File: src/rtl/axa_pkg.sv
// Shared widths, undo-entry layout and FSM state encoding for the AXA undo unit.
package axa_pkg;

  localparam int unsigned AXA_WORD_W = 16;
  localparam int unsigned AXA_REG_W  = 4;
  localparam int unsigned AXA_UPTR_W = 4;

  typedef struct packed {
    logic [AXA_REG_W-1:0]  regn;
    logic [AXA_WORD_W-1:0] val;
  } undo_entry_t;

  typedef enum logic [1:0] {
    StIdle,
    StRewind,
    StDone
  } undo_state_e;

endpackage

File: src/rtl/axa_undo_unit_if.sv
// Push / peek / rewind / restore signal bundle between the pipeline and the undo unit.
interface axa_undo_unit_if
  import axa_pkg::*;
#(
  parameter int unsigned UPTR_W = AXA_UPTR_W
);

  logic                  push_valid;
  logic                  push_ready;
  logic [AXA_REG_W-1:0]  push_reg;
  logic [AXA_WORD_W-1:0] push_val;
  logic [UPTR_W-1:0]     peek_idx;
  logic [AXA_WORD_W-1:0] peek_data;
  logic                  peek_valid;
  logic                  rewind_start;
  logic [UPTR_W:0]       rewind_count;
  logic                  restore_we;
  logic [AXA_REG_W-1:0]  restore_reg;
  logic [AXA_WORD_W-1:0] restore_val;
  logic                  rewind_busy;
  logic                  rewind_done;
  logic                  underflow;
  logic                  overflow_drop;

  modport master (
    output push_valid, push_reg, push_val, peek_idx, rewind_start, rewind_count,
    input  push_ready, peek_data, peek_valid, restore_we, restore_reg, restore_val,
           rewind_busy, rewind_done, underflow, overflow_drop
  );

  modport slave (
    input  push_valid, push_reg, push_val, peek_idx, rewind_start, rewind_count,
    output push_ready, peek_data, peek_valid, restore_we, restore_reg, restore_val,
           rewind_busy, rewind_done, underflow, overflow_drop
  );

endinterface

File: src/rtl/axa_undo_ram.sv
// Undo storage: one synchronous write port, combinational pop read and (with
// AXA_UNDO_PEEK_EN) a combinational peek read.
module axa_undo_ram
  import axa_pkg::*;
#(
  parameter int unsigned UPTR_W = AXA_UPTR_W
) (
  input  logic              clk_i,
  input  logic              we_i,
  input  logic [UPTR_W-1:0] waddr_i,
  input  undo_entry_t       wdata_i,
  input  logic [UPTR_W-1:0] pop_addr_i,
  output undo_entry_t       pop_data_o
`ifdef AXA_UNDO_PEEK_EN
  ,
  input  logic [UPTR_W-1:0] peek_addr_i,
  output undo_entry_t       peek_data_o
`endif
);

  undo_entry_t mem_q [2**UPTR_W];

  always_ff @(posedge clk_i) begin
    if (we_i) begin
      mem_q[waddr_i] <= wdata_i;
    end
  end

  assign pop_data_o = mem_q[pop_addr_i];

`ifdef AXA_UNDO_PEEK_EN
  assign peek_data_o = mem_q[peek_addr_i];
`endif

endmodule

File: src/rtl/axa_undo_unit.sv
// Circular undo stack with a reverse-execution sequencer that replays saved
// register values. Optional peek port enabled by AXA_UNDO_PEEK_EN.
module axa_undo_unit
  import axa_pkg::*;
#(
  parameter int unsigned UPTR_W = AXA_UPTR_W
) (
  input  logic           clk_i,
  input  logic           reset_i,
  axa_undo_unit_if.slave bus
);

  localparam logic [UPTR_W:0] OccFull = (UPTR_W + 1)'(2 ** UPTR_W);

  undo_state_e       state_q, state_d;
  logic [UPTR_W-1:0] sp_q, sp_d;
  logic [UPTR_W:0]   occ_q, occ_d;
  logic [UPTR_W:0]   rem_q, rem_d;
  logic              restore_we_q, restore_we_d;
  undo_entry_t       restore_q, restore_d;
  logic              done_q, done_d;
  logic              ovf_q, ovf_d;
  logic              underflow_q, underflow_d;

  logic              ram_we;
  undo_entry_t       ram_wdata;
  undo_entry_t       pop_entry;
  logic [UPTR_W-1:0] pop_addr;

  assign ram_wdata = '{regn: bus.push_reg, val: bus.push_val};
  assign pop_addr  = sp_q - 1'b1;

  always_comb begin
    state_d      = state_q;
    sp_d         = sp_q;
    occ_d        = occ_q;
    rem_d        = rem_q;
    restore_we_d = 1'b0;
    restore_d    = restore_q;
    done_d       = 1'b0;
    ovf_d        = 1'b0;
    underflow_d  = underflow_q;
    ram_we       = 1'b0;

    unique case (state_q)
      StIdle: begin
        if (bus.push_valid) begin
          ram_we = 1'b1;
          sp_d   = sp_q + 1'b1;
          if (occ_q == OccFull) begin
            ovf_d = 1'b1;
          end else begin
            occ_d = occ_q + 1'b1;
          end
        end
        // The push lands this edge, so the first pop sees it at sp-1.
        if (bus.rewind_start && (bus.rewind_count != '0)) begin
          rem_d   = bus.rewind_count;
          state_d = StRewind;
        end
      end
      StRewind: begin
        if (occ_q == '0) begin
          underflow_d = 1'b1;
          state_d     = StDone;
        end else begin
          restore_we_d = 1'b1;
          restore_d    = pop_entry;
          sp_d         = sp_q - 1'b1;
          occ_d        = occ_q - 1'b1;
          rem_d        = rem_q - 1'b1;
          if (rem_q == (UPTR_W + 1)'(1)) begin
            state_d = StDone;
          end
        end
      end
      StDone: begin
        done_d  = 1'b1;
        state_d = StIdle;
      end
      default: state_d = StIdle;
    endcase
  end

  always_ff @(posedge clk_i) begin
    if (reset_i) begin
      state_q      <= StIdle;
      sp_q         <= '0;
      occ_q        <= '0;
      rem_q        <= '0;
      restore_we_q <= 1'b0;
      restore_q    <= '0;
      done_q       <= 1'b0;
      ovf_q        <= 1'b0;
      underflow_q  <= 1'b0;
    end else begin
      state_q      <= state_d;
      sp_q         <= sp_d;
      occ_q        <= occ_d;
      rem_q        <= rem_d;
      restore_we_q <= restore_we_d;
      restore_q    <= restore_d;
      done_q       <= done_d;
      ovf_q        <= ovf_d;
      underflow_q  <= underflow_d;
    end
  end

  assign bus.push_ready    = (state_q == StIdle);
  assign bus.rewind_busy   = (state_q == StRewind) || (state_q == StDone);
  assign bus.rewind_done   = done_q;
  assign bus.restore_we    = restore_we_q;
  assign bus.restore_reg   = restore_q.regn;
  assign bus.restore_val   = restore_q.val;
  assign bus.underflow     = underflow_q;
  assign bus.overflow_drop = ovf_q;

`ifdef AXA_UNDO_PEEK_EN
  undo_entry_t       peek_entry;
  logic [UPTR_W-1:0] peek_addr;

  // Index is counted from the top of stack and wraps like the pipeline's read.
  assign peek_addr      = sp_q - bus.peek_idx - 1'b1;
  assign bus.peek_data  = peek_entry.val;
  assign bus.peek_valid = ({1'b0, bus.peek_idx} < occ_q);
`else
  assign bus.peek_data  = '0;
  assign bus.peek_valid = 1'b0;
`endif

  axa_undo_ram #(
    .UPTR_W(UPTR_W)
  ) u_ram (
    .clk_i      (clk_i),
    .we_i       (ram_we),
    .waddr_i    (sp_q),
    .wdata_i    (ram_wdata),
    .pop_addr_i (pop_addr),
    .pop_data_o (pop_entry)
`ifdef AXA_UNDO_PEEK_EN
    ,
    .peek_addr_i(peek_addr),
    .peek_data_o(peek_entry)
`endif
  );

endmodule

File: src/flat_wrapper.sv
// flat-port wrapper written by rule: the top's interface ports become plain ports
module axa_undo_unit_flat import axa_pkg::*;
#(
  parameter int unsigned UPTR_W = AXA_UPTR_W
)
  (clk_i, reset_i, bus_push_valid, bus_push_reg, bus_push_val, bus_peek_idx, bus_rewind_start, bus_rewind_count, bus_push_ready, bus_peek_data, bus_peek_valid, bus_restore_we, bus_restore_reg, bus_restore_val, bus_rewind_busy, bus_rewind_done, bus_underflow, bus_overflow_drop);
  axa_undo_unit_if #(.UPTR_W(UPTR_W)) bus_i ();
  input  logic clk_i;
  input  logic reset_i;
  input wire logic [$bits(bus_i.push_valid)-1:0] bus_push_valid;
  input wire logic [$bits(bus_i.push_reg)-1:0] bus_push_reg;
  input wire logic [$bits(bus_i.push_val)-1:0] bus_push_val;
  input wire logic [$bits(bus_i.peek_idx)-1:0] bus_peek_idx;
  input wire logic [$bits(bus_i.rewind_start)-1:0] bus_rewind_start;
  input wire logic [$bits(bus_i.rewind_count)-1:0] bus_rewind_count;
  output wire logic [$bits(bus_i.push_ready)-1:0] bus_push_ready;
  output wire logic [$bits(bus_i.peek_data)-1:0] bus_peek_data;
  output wire logic [$bits(bus_i.peek_valid)-1:0] bus_peek_valid;
  output wire logic [$bits(bus_i.restore_we)-1:0] bus_restore_we;
  output wire logic [$bits(bus_i.restore_reg)-1:0] bus_restore_reg;
  output wire logic [$bits(bus_i.restore_val)-1:0] bus_restore_val;
  output wire logic [$bits(bus_i.rewind_busy)-1:0] bus_rewind_busy;
  output wire logic [$bits(bus_i.rewind_done)-1:0] bus_rewind_done;
  output wire logic [$bits(bus_i.underflow)-1:0] bus_underflow;
  output wire logic [$bits(bus_i.overflow_drop)-1:0] bus_overflow_drop;
  assign bus_i.push_valid = bus_push_valid;
  assign bus_i.push_reg = bus_push_reg;
  assign bus_i.push_val = bus_push_val;
  assign bus_i.peek_idx = bus_peek_idx;
  assign bus_i.rewind_start = bus_rewind_start;
  assign bus_i.rewind_count = bus_rewind_count;
  assign bus_push_ready = bus_i.push_ready;
  assign bus_peek_data = bus_i.peek_data;
  assign bus_peek_valid = bus_i.peek_valid;
  assign bus_restore_we = bus_i.restore_we;
  assign bus_restore_reg = bus_i.restore_reg;
  assign bus_restore_val = bus_i.restore_val;
  assign bus_rewind_busy = bus_i.rewind_busy;
  assign bus_rewind_done = bus_i.rewind_done;
  assign bus_underflow = bus_i.underflow;
  assign bus_overflow_drop = bus_i.overflow_drop;
  axa_undo_unit #(.UPTR_W(UPTR_W)) u_core (.clk_i(clk_i), .reset_i(reset_i), .bus(bus_i));
endmodule
File: config.mk
export PLATFORM = asap7
export DESIGN_NAME = axa_undo_unit_flat
export DESIGN_NICKNAME = d
export VERILOG_FILES = /design/src/rtl/axa_pkg.sv /design/src/rtl/axa_undo_unit_if.sv /design/src/rtl/axa_undo_ram.sv /design/src/rtl/axa_undo_unit.sv /design/src/flat_wrapper.sv
export SDC_FILE = /design/constraint.sdc
export NUM_CORES = 1
export LEC_CHECK = 0
export BUFFER_PORTS_ARGS = -buffer_cell BUFx4_ASAP7_75t_R
export CAP_MARGIN = 10
export CORE_ASPECT_RATIO = 1.4
export CORE_MARGIN = 0.5
export CORE_UTILIZATION = 31
export CORNER = TC
export CTS_CLUSTER_DIAMETER = 40
export DETAILED_ROUTE_END_ITERATION = 16
export MAX_ROUTING_LAYER = M5
export SLEW_MARGIN = 20
export SYNTH_ARGS = -nofsm -noshare
export SYNTH_HDL_FRONTEND = slang
export SYNTH_SLANG_ARGS = --single-unit
File: constraint.sdc
# times in ps, capacitances in fF
create_clock -name clk_i -period 330 [get_ports clk_i]
set_input_delay 16.5 -clock clk_i [delete_from_list [all_inputs] [get_ports clk_i]]
set_output_delay 16.5 -clock clk_i [all_outputs]
set_load 2 [all_outputs]
---- After elaboration in Yosys (flattened, before gate mapping) ----
Memory sizes are Yosys's and may differ from the RTL's. A register that Yosys moved wholly into a read port is not among the register bits.
Cells that the tools add are included.
operators by class
  add/sub/neg operators ................... 5
  equality and inequality tests ........... 9
  multiplexer cells ....................... 21
  bitwise operators ....................... 4
  reductions and logical operators ........ 14
operators with widths
  cell                                                                     number
  5-bit two-way mux                                                        5
  5-bit one-hot mux with 2 select lines                                    2
  5-bit by 1-bit subtractor with 5-bit output, second input constant       2
  4-bit two-way mux                                                        2
  4-bit one-hot mux with 2 select lines                                    1
  1-bit two-way mux                                                        7
  2-bit two-way mux                                                        3
  2-bit inequality test, second input constant                             3
  2-bit AND reduction                                                      3
  3-bit AND reduction                                                      2
  5-bit by 1-bit adder with 5-bit output, second input constant            1
  5-bit by 1-bit == test with 1-bit output, second input constant          1
  5-bit == test, second input constant                                     1
  5-bit zero test                                                          1
  5-bit nonzero test                                                       1
  4-bit by 1-bit adder with 4-bit output, second input constant            1
  1-bit NOT                                                                4
  2-bit one-hot mux with 2 select lines                                    1
  4-bit AND reduction                                                      1
  4-bit by 1-bit subtractor with 4-bit output, second input constant       1
  3-bit by 1-bit inequality test with 1-bit output, second input constant  1
  3-bit OR reduction                                                       1
  2-bit by 1-bit == test with 1-bit output, second input constant          1
  2-bit == test, second input constant                                     1
  6 further kinds                                                          6
word-level totals
  bits in registers ....................... 20
  bits in writable memories ............... 320
  input port bits ......................... 33
  memories kept ........................... 1
memories
  name                words  bits a word  read ports  clocked after Yosys merged registers in  wr ports  RTL line            RTL
  u_core.u_ram.mem_q  16     20           1           1                                        1         axa_undo_ram.sv:21  undo_entry_t mem_q [2**UPTR_W];

---- Longest topological paths before layout ----
Gate-level depths: netlist of run 1.
  depth after elaboration ................. 4
  depth in mapped cells ................... 9
  mapped depth without buffers ............ 9

---- By module ----
Synthesis of run 1 repeated with hierarchy kept, for this count alone.
unflattened totals
  cell total of the unflattened synthesis .. 1924
  area total of the unflattened synthesis .. 247.044 um^2
modules (own cells, without submodules)
  module         instances  cells each  area each (um^2)  sequential area each (um^2)
  axa_undo_ram   1          1678        216.323           93.312
  axa_undo_unit  1          246         30.720            11.664

---- Worst setup path after synthesis of run 1 ----
OpenSTA, ideal clock, no wires.
  path kind ............................... flip-flop to flip-flop
  start ................................... register u_core.state_q[0]
  end ..................................... register u_core.occ_q[4]
  library setup time ...................... 17.2 ps
  arrival time ............................ 319.6 ps
  required time ........................... 312.8 ps
  setup slack ............................. -6.8 ps
  cell stages (with the launch flop) ...... 10
  buffers on the path ..................... 0
  period minus slack after synthesis ...... 336.8 ps
  cells stage by stage .................... DFFHQNx1 > INVx1 > NAND2x2 > INVx2 > FAx1 > NOR2x1 > OA211x2 > OA21x2 > XNOR2x2 > AND2x2
on the way
  longest elaborated chain between the ends .. 3
RTL lines
  element                                                                              RTL line             RTL
  start: declaration                                                                   axa_undo_unit.sv:15  undo_state_e state_q, state_d;
  start signal: assignment                                                             axa_undo_unit.sv:87  state_q <= StIdle;
  start signal: assignment                                                             axa_undo_unit.sv:97  state_q <= state_d;
  2-bit by 1-bit == test with 1-bit output / 2-bit zero test (equally long branches)   axa_undo_unit.sv:45  unique case (state_q)
  2-bit inequality test (no source line) / 2-bit nonzero test (equally long branches)  -
  4-bit AND reduction (no source line)                                                 -
  end signal: assignment                                                               axa_undo_unit.sv:89  occ_q <= '0;
  end signal: assignment                                                               axa_undo_unit.sv:99  occ_q <= occ_d;
  end: declaration                                                                     axa_undo_unit.sv:17  logic [UPTR_W:0] occ_q, occ_d;
Several ways; a longest one is shown, not always the timed one.
A chain may end at the register's enable or synchronous reset.

---- Final worst setup path of run 1 ----
  start ................................... register u_core.sp_q[1]
  end ..................................... register u_core.restore_q, in the netlist u_core.bus.restore_val[14]
on the way
  longest elaborated chain between the ends .. 1
RTL lines
  element                                      RTL line              RTL
  start: declaration                           axa_undo_unit.sv:16   logic [UPTR_W-1:0] sp_q, sp_d;
  start signal: assignment                     axa_undo_unit.sv:98   sp_q <= sp_d;
  4-bit by 1-bit subtractor with 4-bit output  axa_undo_unit.sv:31   assign pop_addr = sp_q - 1'b1;
  end signal: assignment                       axa_undo_unit.sv:102  restore_q <= restore_d;
  end: declaration                             axa_undo_unit.sv:20   undo_entry_t restore_q, restore_d;
No other way between the ends.

==> results.md, run 1 <==
- Highest attainable clock frequency: 3030 MHz
- Routability congestion estimate: 0.595
- Final-layout setup total negative slack: -0.333 ps
- Max FFs per register: 320
- First-pass GRT wire length: 7.82 mm
- Final Slew Violations: 0
- Crit Path Category: flop to flop
- Bufs on Longest Clock Path: 3
- Areal power density over the cells: 23500 nW/µm²
- Critical path arrival: 416 ps
- FF/Latch Area: 105 µm²
- Worst r2r path cells: 5
- Area of the placeable core: 779 µm²
- 1st-pass router iterations: 4
- Area taken by multi-input logic gates: 113 µm²
- Relative slew slack: 50.8%
- Min setup slack post-route: -0.333 ps
- Cell internal pwr: 4.16 mW
- Clock H-tree levels: 1
- Clock root buffer: BUFx8_ASAP7_75t_R
- Share of post-route cells with drive strength above 1: 24.7%
- Skew-Pair Late Insertion Delay: 91 ps
- Setup repair after global routing missed its margin: false
- Top flip-flop cell by instance count after synthesis: DFFHQNx1_ASAP7_75t_R
- Combined global-route utilization of all metal layers: 9.41%
- Syn Inst Count: 1953
- Total congestion overflow: 0
- Vias per Instance: 7.08
- Area of the mapped netlist: 244 µm²
- Startpoint of the most critical setup path: u_core.sp_q[1]
- Number of nets in the final layout: 2033
- Reg2reg end: u_core.bus.restore_val[14]
- End point of the critical path: u_core.bus.restore_val[14]
- Die area: 844 µm²
- Setup Skew: 9.37 ps
- Tmin final: 330 ps
- Io pins: 76
- Data required, critical path: 416 ps
- Number of clock sinks: 360
- Combinational group share of total power: 41.2%
- Switching part of the total power: 32.8%
- Measured slew at the worst slew-check pin: 158 ps
- HPWL reported at the end of detailed placement: 3.13 mm
- CTS tree: built
- Clock transition at the registers of the reported paths: 17 ps
- Routed length per instance: 2.26 µm
- Number of synthesized register bits: 360
- Share of the yosys chip area belonging to registers: 43.1%
- Violated checks: negative setup slack
- Post-synthesis async set-or-reset flop share: 0%
- Finished layout cell area: 264 µm²
- # DRC: 0
- Max VDD drop: 8.00 mV
- Number of distinct standard cells referenced by the synthesized netlist: 41
- Hold crit path type: input port to flop
- Launching point of the worst reg2reg path: u_core.sp_q[1]
- Via count of the first global-routing pass: 14434
- Hold Fails Final Rpt: 0
- R2r setup slk: -0.3 ps
- Result of the run: complete, but fails checks
- Synth Warn #: 1
- Largest fanout of any net on the critical path: 119
- Number of fillers in the final layout: 3518
- Area delta synth->final: 8.33%
- Vias: 15976
- Final std cells w/o fill: 2257
- Number of routed nets with antenna violations: 0
- Placement Cell Area: 251 µm²
- Total length of routed wires: 5.10 mm
- Share of the cycle needed by the critical path after routing: 100%
- Sort of element at the end of the critical path: flop
- Commonest non-fill, non-tap cell in the layout: DFFHQNx1_ASAP7_75t_R
- Biggest register: u_core.u_ram.mem_q
- Row Count: 122
- Die width: 24.7 µm
- Clk pwr share: 15.9%
- Maximum number of pins on one net before global-route repair: 120
- Average size of a mapped cell: 0.125 µm²
- Max Cap Viol: 0
- Total power consumption of the routed design: 6.19 mW
- Setup-violating endpoint count in the final report: 1
- Worst setup SP type: flop
- Initial Util: 31.3%
- Sequential group share of total power: 43.0%
- Number of input and output port buffers inserted: 54
- Worst hold slack after final layout: 7.59 ps
- First-iteration detailed-routing DRC count: 400
- Height of the die: 34.2 µm
- Most frequent cells in the layout: DFFHQNx1_ASAP7_75t_R (358), NOR2x1_ASAP7_75t_R (269), AO21x1_ASAP7_75t_R (252)
- Number of buffers created by CTS: 20
- Placed Cells: 2162
- Switch Pwr: 2.03 mW
- Antenna diode instance count: 0
- Lkg Pwr: 239 nW
-- critical path: stages (launching register included) --
cell and delay (ps):
DFFHQNx3_ASAP7_75t_R 82, BUFx24_ASAP7_75t_R 42, OA211x2_ASAP7_75t_R 57, OR3x1_ASAP7_75t_R 31, OA211x2_ASAP7_75t_R 37, OR3x1_ASAP7_75t_R 28
-- kinds of logic (layout without fill, tap and decap cells) --
family,count (synthesis),count (layout),share of synthesized area [%]
AO/OA/AOI/OAI,536,536,22.6
XOR/XNOR,11,11,0.730
adder cells (fa/ha/maj),1,1,0.0838
buffers and inverters,412,456,10.4
flip-flops,360,360,43.1
other,1,17,0.0179
AND/OR/NAND/NOR,632,632,23.1
-- layout make-up --
cell class	count	area share [%]
inverters	237	3.95
clock inverters	6	0.403
clock buffers	30	3.01
repair buffers	183	6.94
multi-input cells	1180	42.9
well taps	244	2.70
flip-flops and latches	360	39.8
tie cells	17	0.282
-- worst min-delay path by stage --
stage / start / endpoint / slack (ps) / depth (start not counted)
detailed placement: reset_i / u_core.rem_q[3] / 45 / 2
global route: bus_rewind_count[1] / u_core.rem_q[1] / 1 / 6
CTS: bus_rewind_count[4] / u_core.rem_q[4] / 0.7 / 6
finish: bus_rewind_count[1] / u_core.rem_q[1] / 8 / 6
global placement: reset_i / u_core.rem_q[2] / 45 / 2
floorplan: bus_push_val[0] / u_core.u_ram.mem_q[0][0] / 25 / 1
-- timing repair --
action | in CTS | in global routing
gates resized for setup | 0 | 1
hold buffers | 59 | 0
setup buffers | 0 | 0
endpoints found under the hold margin | 334 | 0
setup endpoints to repair | 0 | 39
-- synthesized netlist by cell type, types with 2 or more instances --
master                  n  share of area [%]
AND3x1_ASAP7_75t_R     30                1.1
DFFHQNx1_ASAP7_75t_R  360                 43
AND4x2_ASAP7_75t_R      6               0.29
NOR2x1_ASAP7_75t_R    269                9.7
INVx1_ASAP7_75t_R     234                4.2
OA22x2_ASAP7_75t_R      2               0.12
OR3x1_ASAP7_75t_R      81                2.9
AO21x1_ASAP7_75t_R    252                9.0
OR4x1_ASAP7_75t_R       5               0.21
AND2x4_ASAP7_75t_R      2               0.12
INVx2_ASAP7_75t_R       3              0.072
NAND2x1_ASAP7_75t_R   208                7.5
OAI22x1_ASAP7_75t_R     2               0.12
AOI221x1_ASAP7_75t_R    2               0.17
BUFx2_ASAP7_75t_R     124                3.7
BUFx3_ASAP7_75t_R      25               0.90
OR2x2_ASAP7_75t_R       6               0.22
XOR2x2_ASAP7_75t_R      2               0.13
AOI21x1_ASAP7_75t_R     4               0.19
OA211x2_ASAP7_75t_R   148                7.1
OA21x2_ASAP7_75t_R     82                3.4
AND4x1_ASAP7_75t_R      7               0.29
BUFx6f_ASAP7_75t_R     23                1.4
AOI211x1_ASAP7_75t_R    2               0.14
XNOR2x2_ASAP7_75t_R     8               0.53
AND5x1_ASAP7_75t_R      3               0.14
AND2x2_ASAP7_75t_R     10               0.36
AO32x1_ASAP7_75t_R     19               0.91
AO33x2_ASAP7_75t_R      2               0.12
BUFx4f_ASAP7_75t_R      3               0.14
OAI21x1_ASAP7_75t_R     2              0.096
AO221x1_ASAP7_75t_R    18                1.1
-- per-stage QoR --
step	worst slack, ps	util, %
4_1_cts	7.64	33.9
3_3_place_gp	16.3	32.2
5_1_grt	0.531	33.9
6_report	-0.333	33.9
2_1_floorplan	7.08	-
3_5_place_dp	17.5	32.2
-- layer usage --
layer | GRT usage [%] | vias up | routed length (µm)
M7 | - | - | 0
M6 | - | 0 | 0
M5 | 1.17 | 0 | 79
M4 | 1.04 | 63 | 368
M3 | 15.9 | 690 | 2620
M2 | 16.7 | 8756 | 2030
M1 | - | 6467 | -
-- power by group through the flow --
stage	Sequential [mW]	Clock, mW	Combinational [mW]
after floorplan	2.67	0	2.23
after global placement	2.71	0	2.51
after detailed placement	2.71	0	2.53
after CTS	2.67	0.999	2.56
after global routing	2.69	1.03	2.68
final	2.66	0.984	2.55
No activity file was read; power rests on OpenSTA's default activity.
==> run 2, diff against run 1 <==
- ABC_AREA: unset -> 1
- CORE_UTILIZATION: 31 -> 55
- PLACE_DENSITY: unset -> 0.74
- clock period: 330 -> 310 ps (I/O delays scaled with it)
==> run 2 against run 1 <==
  * Largest cell class unchanged
  * Clock power down 3.8%
  * Worst hold slack worse by 1.2 ps
  * The run now ends clean
  * Clock-buffer cell count down 2
==> results.md, run 2 <==
- Highest attainable clock frequency: 3260 MHz (+7.7%)
- Via count of the first global-routing pass: 15152 (+5.0%)
- Min setup slack post-route: 3.24 ps (+3.57 ps)
- Share of the yosys chip area belonging to registers: 40.6% (-2.4 points)
- Row Count: 94 (-23%)
- Placed Cells: 2256 (+4.3%)
- Number of buffers created by CTS: 19 (-5.0%)
- Relative slew slack: 59.9% (+9.1 points)
- Clock H-tree levels: 1 (unchanged)
- Number of synthesized register bits: 360 (unchanged)
- Routed length per instance: 2.14 µm (-5.4%)
- Max Cap Viol: 0 (unchanged)
- Finished layout cell area: 278 µm² (+5.3%)
- Max FFs per register: 320 (unchanged)
- Top flip-flop cell by instance count after synthesis: DFFHQNx1_ASAP7_75t_R
- Measured slew at the worst slew-check pin: 128 ps (-29.1 ps)
- Syn Inst Count: 2088 (+6.9%)
- Area of the placeable core: 463 µm² (-41%)
- CTS tree: built
- Lkg Pwr: 236 nW (-1.2%)
- Result of the run: complete, no violations
- Launching point of the worst reg2reg path: u_core.occ_q[3]
- Combined global-route utilization of all metal layers: 15.5% (+6.0 points)
- Combinational family with the most area after synthesis: compound AO/OA/AOI/OAI gates
- Die width: 19.3 µm (-22%)
- Height of the die: 26.6 µm (-22%)
- Crit Path Category: flop to flop
- Data required, critical path: 382 ps (-33 ps)
- Number of nets in the final layout: 2184 (+7.4%)
- Largest fanout of any net on the critical path: 25 (-79%)
- Fraction of the mapped netlist area in adder cells: 0.0790% (-0.0047 points)
- Most frequent cells in the layout: INVx1_ASAP7_75t_R (364), NOR2x1_ASAP7_75t_R (364), DFFHQNx1_ASAP7_75t_R (358)
- Total power consumption of the routed design: 6.71 mW (+8.3%)
- Placement Cell Area: 266 µm² (+6.1%)
- First-iteration detailed-routing DRC count: 317 (-21%)
- Area share of xor/xnor cells in the synthesized design: 0.683% (-0.047 points)
- Worst hold slack after final layout: 6.44 ps (-1.15 ps)
- Skew-Pair Late Insertion Delay: 89 ps (-3 ps)
- Fraction of post-synthesis cell area in the top cell type by area: 40.6% (-2.4 points)
- Share of the cycle needed by the critical path after routing: 99.0% (-1.1 points)
- Maximum number of pins on one net before global-route repair: 42 (-65%)
- Worst Hold Launch: reset_i
- HPWL reported at the end of detailed placement: 3.29 mm (+5.1%)
- Total length of routed wires: 5.02 mm (-1.6%)
- Areal power density over the cells: 24100 nW/µm² (+2.8%)
- Die area: 515 µm² (-39%)
- Initial Util: 55.8% (+24 points)
- Setup-violating endpoint count in the final report: 0 (-1)
- Area delta synth->final: 7.65%
- Startpoint of the most critical setup path: u_core.occ_q[3]
- First-pass GRT wire length: 7.81 mm (about the same)
- Number of input and output port buffers inserted: 54 (unchanged)
- 1st-pass router iterations: 4 (unchanged)
- Number of routed nets with antenna violations: 0 (unchanged)
- Antenna diode instance count: 0 (unchanged)
- Number of distinct standard cells referenced by the synthesized netlist: 26 (-37%)
- Area fraction in and, or, nand and nor cells after synthesis: 21.5% (-1.7 points)
- Area of the mapped netlist: 258 µm² (+6.0%)
- Setup repair after global routing missed its margin: false
- Post-synthesis compound-gate area fraction: 25.5% (+2.9 points)
- Hold Fails Final Rpt: 0 (unchanged)
- Biggest register: u_core.u_ram.mem_q
- Final std cells w/o fill: 2349 (+4.1%)
- Setup Slack @ Placement: 8.79 ps (-8.72 ps)
- Bufs on Longest Clock Path: 3 (unchanged)
- Final-layout setup total negative slack: 0 ps (+0.333 ps)
- Worst setup SP type: flop
- # DRC: 0 (unchanged)
- Clock transition at the registers of the reported paths: 18 ps (about the same)
- Tmin final: 307 ps (-23.6 ps)
- Critical path arrival: 379 ps (-37 ps)
- Most numerous cell types in the synthesized netlist: INVx1_ASAP7_75t_R (365), NOR2x1_ASAP7_75t_R (364), DFFHQNx1_ASAP7_75t_R (360), AO21x1_ASAP7_75t_R (354), AOI22x1_ASAP7_75t_R (120)
- Dominant cell by count in the synthesized netlist: INVx1_ASAP7_75t_R
- Clock root buffer: BUFx8_ASAP7_75t_R
- Top post-synthesis cells by area: DFFHQNx1_ASAP7_75t_R (41%), NOR2x1_ASAP7_75t_R (12%), AO21x1_ASAP7_75t_R (12%)
- Synth Warn #: 1 (unchanged)
- Final Slew Violations: 0 (unchanged)
- Vias: 16573 (+3.7%)
- Average size of a mapped cell: 0.124 µm² (-0.85%)
- Post-synthesis cell type with the largest combined area: DFFHQNx1_ASAP7_75t_R
- Total congestion overflow: 0 (unchanged)
- Max VDD drop: 7.25 mV (-9.4%)
- Number of clock sinks: 360 (unchanged)
- Routability congestion estimate: 0.595 (about the same)
- Sort of element at the end of the critical path: flop
- Final Core Density: 60.0% (+26 points)
- Setup Skew: 8.86 ps (-0.509 ps)
- Hold crit path type: input port to flop
- Io pins: 76 (unchanged)
- Post-synthesis async set-or-reset flop share: 0% (unchanged)
- Share of post-route cells with drive strength above 1: 12.4% (-12 points)
- Vias per Instance: 7.06 (-0.33%)
run 2: routing by layer:
metal	vias up	wire (µm)	track usage (%)
M1	6694	-	-
M3	742	2630	26.6
M5	0	72	1.54
M7	-	0	-
M2	9062	1920	27.5
M6	0	0	-
M4	75	392	1.45
run 2: cells by family after synthesis:
kind of cell | Yosys count
xor+xnor | 11
fa+ha+maj | 1
other cells | 1
flops | 360
simple gates | 556
compound gates | 622
buf+inv | 537
run 2: repair_timing:
item | 4_1_cts | 5_1_grt
setup endpoints to repair | 0 | 13
hold buffers | 59 | 0
hold endpoints to repair | 349 | 0
setup buffers | 0 | 2
gates resized for setup | 0 | 3
run 2: path summary, 6_finish.rpt:
check                                    end  slack [ps]  cells after the start
hold / removal               u_core.occ_q[3]           6                      4
setup reg to reg  u_core.bus.restore_val[15]           3                      7
hold reg to reg              u_core.rem_q[0]          59                      1
setup / recovery  u_core.bus.restore_val[15]           3                      7
run 2: area by class of cell:
cell class / instances / area [µm²]
clock inverter: 4 / 0.656
clock buffer: 28 / 6.90
tie: 17 / 0.744
tap: 188 / 5.48
inverter: 368 / 16.2
sequential: 360 / 105
fill: 2339 / 185
multi-input combinational: 1190 / 123
timing repair buffer: 194 / 19.9
run 2: worst max-delay path, stage by stage (launching register included):
cell	delay [ps]
DFFHQNx1_ASAP7_75t_R	66
NAND2x1_ASAP7_75t_R	26
NOR2x1_ASAP7_75t_R	27
AOI21x1_ASAP7_75t_R	31
INVx2_ASAP7_75t_R	22
BUFx6f_ASAP7_75t_R	27
AO21x1_ASAP7_75t_R	44
AOI21x1_ASAP7_75t_R	14
run 2: where the power goes:
group          total (mW)  internal (mW)  leakage, nW  switching, mW
clock network       0.947          0.471         11.2          0.475
logic                3.01           1.31          145           1.70
registers            2.75           2.37         80.1          0.381
==> run 3, diff against run 2 <==
- ABC_AREA: 1 -> unset
- clock period: 310 -> 374 ps (I/O delays scaled with it)
==> run 3 against run 2 <==
  * Sequential share of layout area rose by 2.8 points
  * Worst hold slack got worse by 0.65 ps
  * Utilization fell by 1.2 points
  * Global-route usage fell by 0.41 points
  * Final area fell by 6.9%
  * Setup slack improved by 10 ps
  * Sequential power fell by 15%
  * Die area fell by 5.4%
  * Critical path type unchanged
  * Highest routed layer unchanged
==> results.md, run 3 (synthesized netlist as in run 1, its figures left out) <==
- Clock root buffer: BUFx8_ASAP7_75t_R
- Critical path arrival: 444 ps (+65 ps)
- Setup Skew: 8.79 ps (-0.0730 ps)
- M3 WL: 2.35 mm (-11%)
- Lkg Pwr: 233 nW (-1.4%)
- Tmin final: 361 ps (+53.9 ps)
- Number of fillers in the final layout: 2206 (-5.7%)
- Sort of element at the end of the critical path: flop
- Clock H-tree levels: 1 (unchanged)
- Hold Fails Final Rpt: 0 (unchanged)
- Initial Util: 55.4% (-0.38 points)
- Number of buffers created by CTS: 20 (+1)
- CTS tree: built
- Share of post-route cells with drive strength above 1: 23.9% (+12 points)
- Die width: 18.8 µm (-2.7%)
- Wire length on M2: 1.89 mm (-1.3%)
- Setup Slack @ Placement: 35.8 ps (+27.0 ps)
- HPWL reported at the end of detailed placement: 2.84 mm (-14%)
- Setup repair after global routing missed its margin: false
- Height of the die: 25.9 µm (-2.8%)
- Biggest register: u_core.u_ram.mem_q
- Max Cap Viol: 0 (unchanged)
- Routability congestion estimate: 0.605 (+1.7%)
- Area of the placeable core: 440 µm² (-5.0%)
- Number of clock sinks: 360 (unchanged)
- First-pass GRT wire length: 7.28 mm (-6.8%)
- Number of nets in the final layout: 2018 (-7.6%)
- Number of routed nets with antenna violations: 0 (unchanged)
- Measured slew at the worst slew-check pin: 233 ps (+105 ps)
- Placed Cells: 2089 (-7.4%)
- Crit Path Category: flop to flop
- Switching part of the total power: 32.8% (-5.3 points)
- Combined global-route utilization of all metal layers: 15.0% (-0.41 points)
- Vias per Instance: 7.34 (+4.1%)
- Result of the run: complete, no violations
- First-iteration detailed-routing DRC count: 379 (+20%)
- Routed length per instance: 2.15 µm (+0.67%)
- Vias: 15992 (-3.5%)
- Sequential group share of total power: 43.7% (+2.6 points)
- 1st-pass router iterations: 4 (unchanged)
- Commonest non-fill, non-tap cell in the layout: DFFHQNx1_ASAP7_75t_R
- Total of cells resized after clock tree synthesis: 0 (unchanged)
- Min setup slack post-route: 13.3 ps (+10.1 ps)
- Highest attainable clock frequency: 2770 MHz (-15%)
- Skew-Pair Late Insertion Delay: 89 ps (about the same)
- Die area: 487 µm² (-5.4%)
- Setup-violating endpoint count in the final report: 0 (unchanged)
- Final Slew Violations: 0 (unchanged)
- Max FFs per register: 320 (unchanged)
- Number of input and output port buffers inserted: 54 (unchanged)
- Final Core Density: 58.9% (-1.2 points)
- Clock transition at the registers of the reported paths: 17 ps (about the same)
- Largest fanout of any net on the critical path: 158 (+530%)
- Final-layout setup total negative slack: 0 ps (unchanged)
- Antenna diode instance count: 0 (unchanged)
- Via count of the first global-routing pass: 14224 (-6.1%)
- # DRC: 0 (unchanged)
- Clk pwr share: 15.2% (+1.1 points)
- Row Count: 92 (-2.1%)
- Total congestion overflow: 0 (unchanged)
- Maximum number of pins on one net before global-route repair: 159 (+280%)
- Combinational group share of total power: 41.0% (-3.8 points)
- Data required, critical path: 458 ps (+75 ps)
- Bufs on Longest Clock Path: 3 (unchanged)
- Max VDD drop: 8.17 mV (+13%)
- Share of the cycle needed by the critical path after routing: 96.4% (-2.5 points)
- Most frequent cells in the layout: DFFHQNx1_ASAP7_75t_R (358), NOR2x1_ASAP7_75t_R (269), AO21x1_ASAP7_75t_R (252)
- Detail Route M4 WL: 393 µm (+0.26%)
- Io pins: 76 (unchanged)
- Total length of routed wires: 4.68 mm (-6.7%)
- Area delta synth->final: 6.28%
- Hold crit path type: input port to flop
- Cell internal pwr: 3.61 mW (-13%)
- Areal power density over the cells: 20800 nW/µm² (-14%)
- Relative slew slack: 27.1% (-33 points)
- Final std cells w/o fill: 2178 (-7.3%)
- Worst setup SP type: flop
- Switch Pwr: 1.77 mW (-31%)
-- run 3: changes by cell type in the layout (fill, tap and decap cells not counted), sizes merged, moves of 79 or more --
cell / change
AO21: -102
AOI21: -108
AOI22: -119
INV: -132
NAND2: +135
NAND3: -81
NOR2: -95
OA211: +148
OR3: +79
-- run 3: per-layer routing --
| metal | vias to the layer above | GRT usage (%) | part of all wire, % |
|---|---|---|---|
| M1 | 6433 | - | - |
| M2 | 8785 | 28.4 | 40 |
| M3 | 721 | 24.5 | 50 |
| M4 | 53 | 1.78 | 8.4 |
| M5 | 0 | 1.27 | 1.1 |
| M6 | 0 | - | 0 |
| M7 | - | - | 0 |
-- run 3: through the flow --
step	area (µm²)	hold WS [ps]	total power, mW
after floorplan	244	26.9	4.32
after global placement	247	45.9	4.55
after detailed placement	247	45.6	4.57
after CTS	259	3.35	5.38
after global routing	259	2.34	5.55
final	259	5.79	5.38
-- run 3: layout make-up --
type | instances | area (µm²) | area share, %
multi-input cells | 1180 | 113 | 43.8
flip-flops and latches | 360 | 105 | 40.6
repair buffers | 168 | 16.0 | 6.18
inverters | 237 | 10.4 | 4.02
clock buffers | 29 | 7.49 | 2.89
well taps | 184 | 5.37 | 2.07
tie cells | 17 | 0.744 | 0.287
clock inverters | 3 | 0.612 | 0.236
-- run 3: timing repair --
| item | 4_1_cts | 5_1_grt |
|---|---|---|
| setup endpoints to repair | 0 | 3 |
| hold buffers | 56 | 0 |
| setup buffers | 0 | 1 |
| endpoints found under the hold margin | 325 | 0 |
-- run 3: worst paths after layout --
kind | from | end | slack [ps] | cells past startpoint
worst max-delay path | u_core.sp_q[1] | u_core.bus.restore_val[10] | 13 | 5
worst min-delay path | bus_rewind_count[0] | u_core.rem_q[0] | 6 | 4
worst max register to register | u_core.sp_q[1] | u_core.bus.restore_val[10] | 13 | 5
worst min register to register | u_core.u_ram.mem_q[10][12] | u_core.u_ram.mem_q[10][12] | 66 | 2
-- run 3: critical path: stages, from the launching register on --
cell and delay (ps):
DFFHQNx3_ASAP7_75t_R 76, BUFx24_ASAP7_75t_R 43, OA211x2_ASAP7_75t_R 74, OR3x1_ASAP7_75t_R 30
OA211x2_ASAP7_75t_R 36, OR3x1_ASAP7_75t_R 28
-- run 3: power by group through the flow --
| stage | combinational (mW) | sequential (mW) | clock (mW) |
|---|---|---|---|
| 2_1_floorplan | 1.97 | 2.36 | 0 |
| 4_1_cts | 2.20 | 2.36 | 0.825 |
| 5_1_grt | 2.31 | 2.38 | 0.857 |
| 6_report | 2.21 | 2.35 | 0.820 |
| 3_3_place_gp | 2.15 | 2.39 | 0 |
| 3_5_place_dp | 2.17 | 2.40 | 0 |
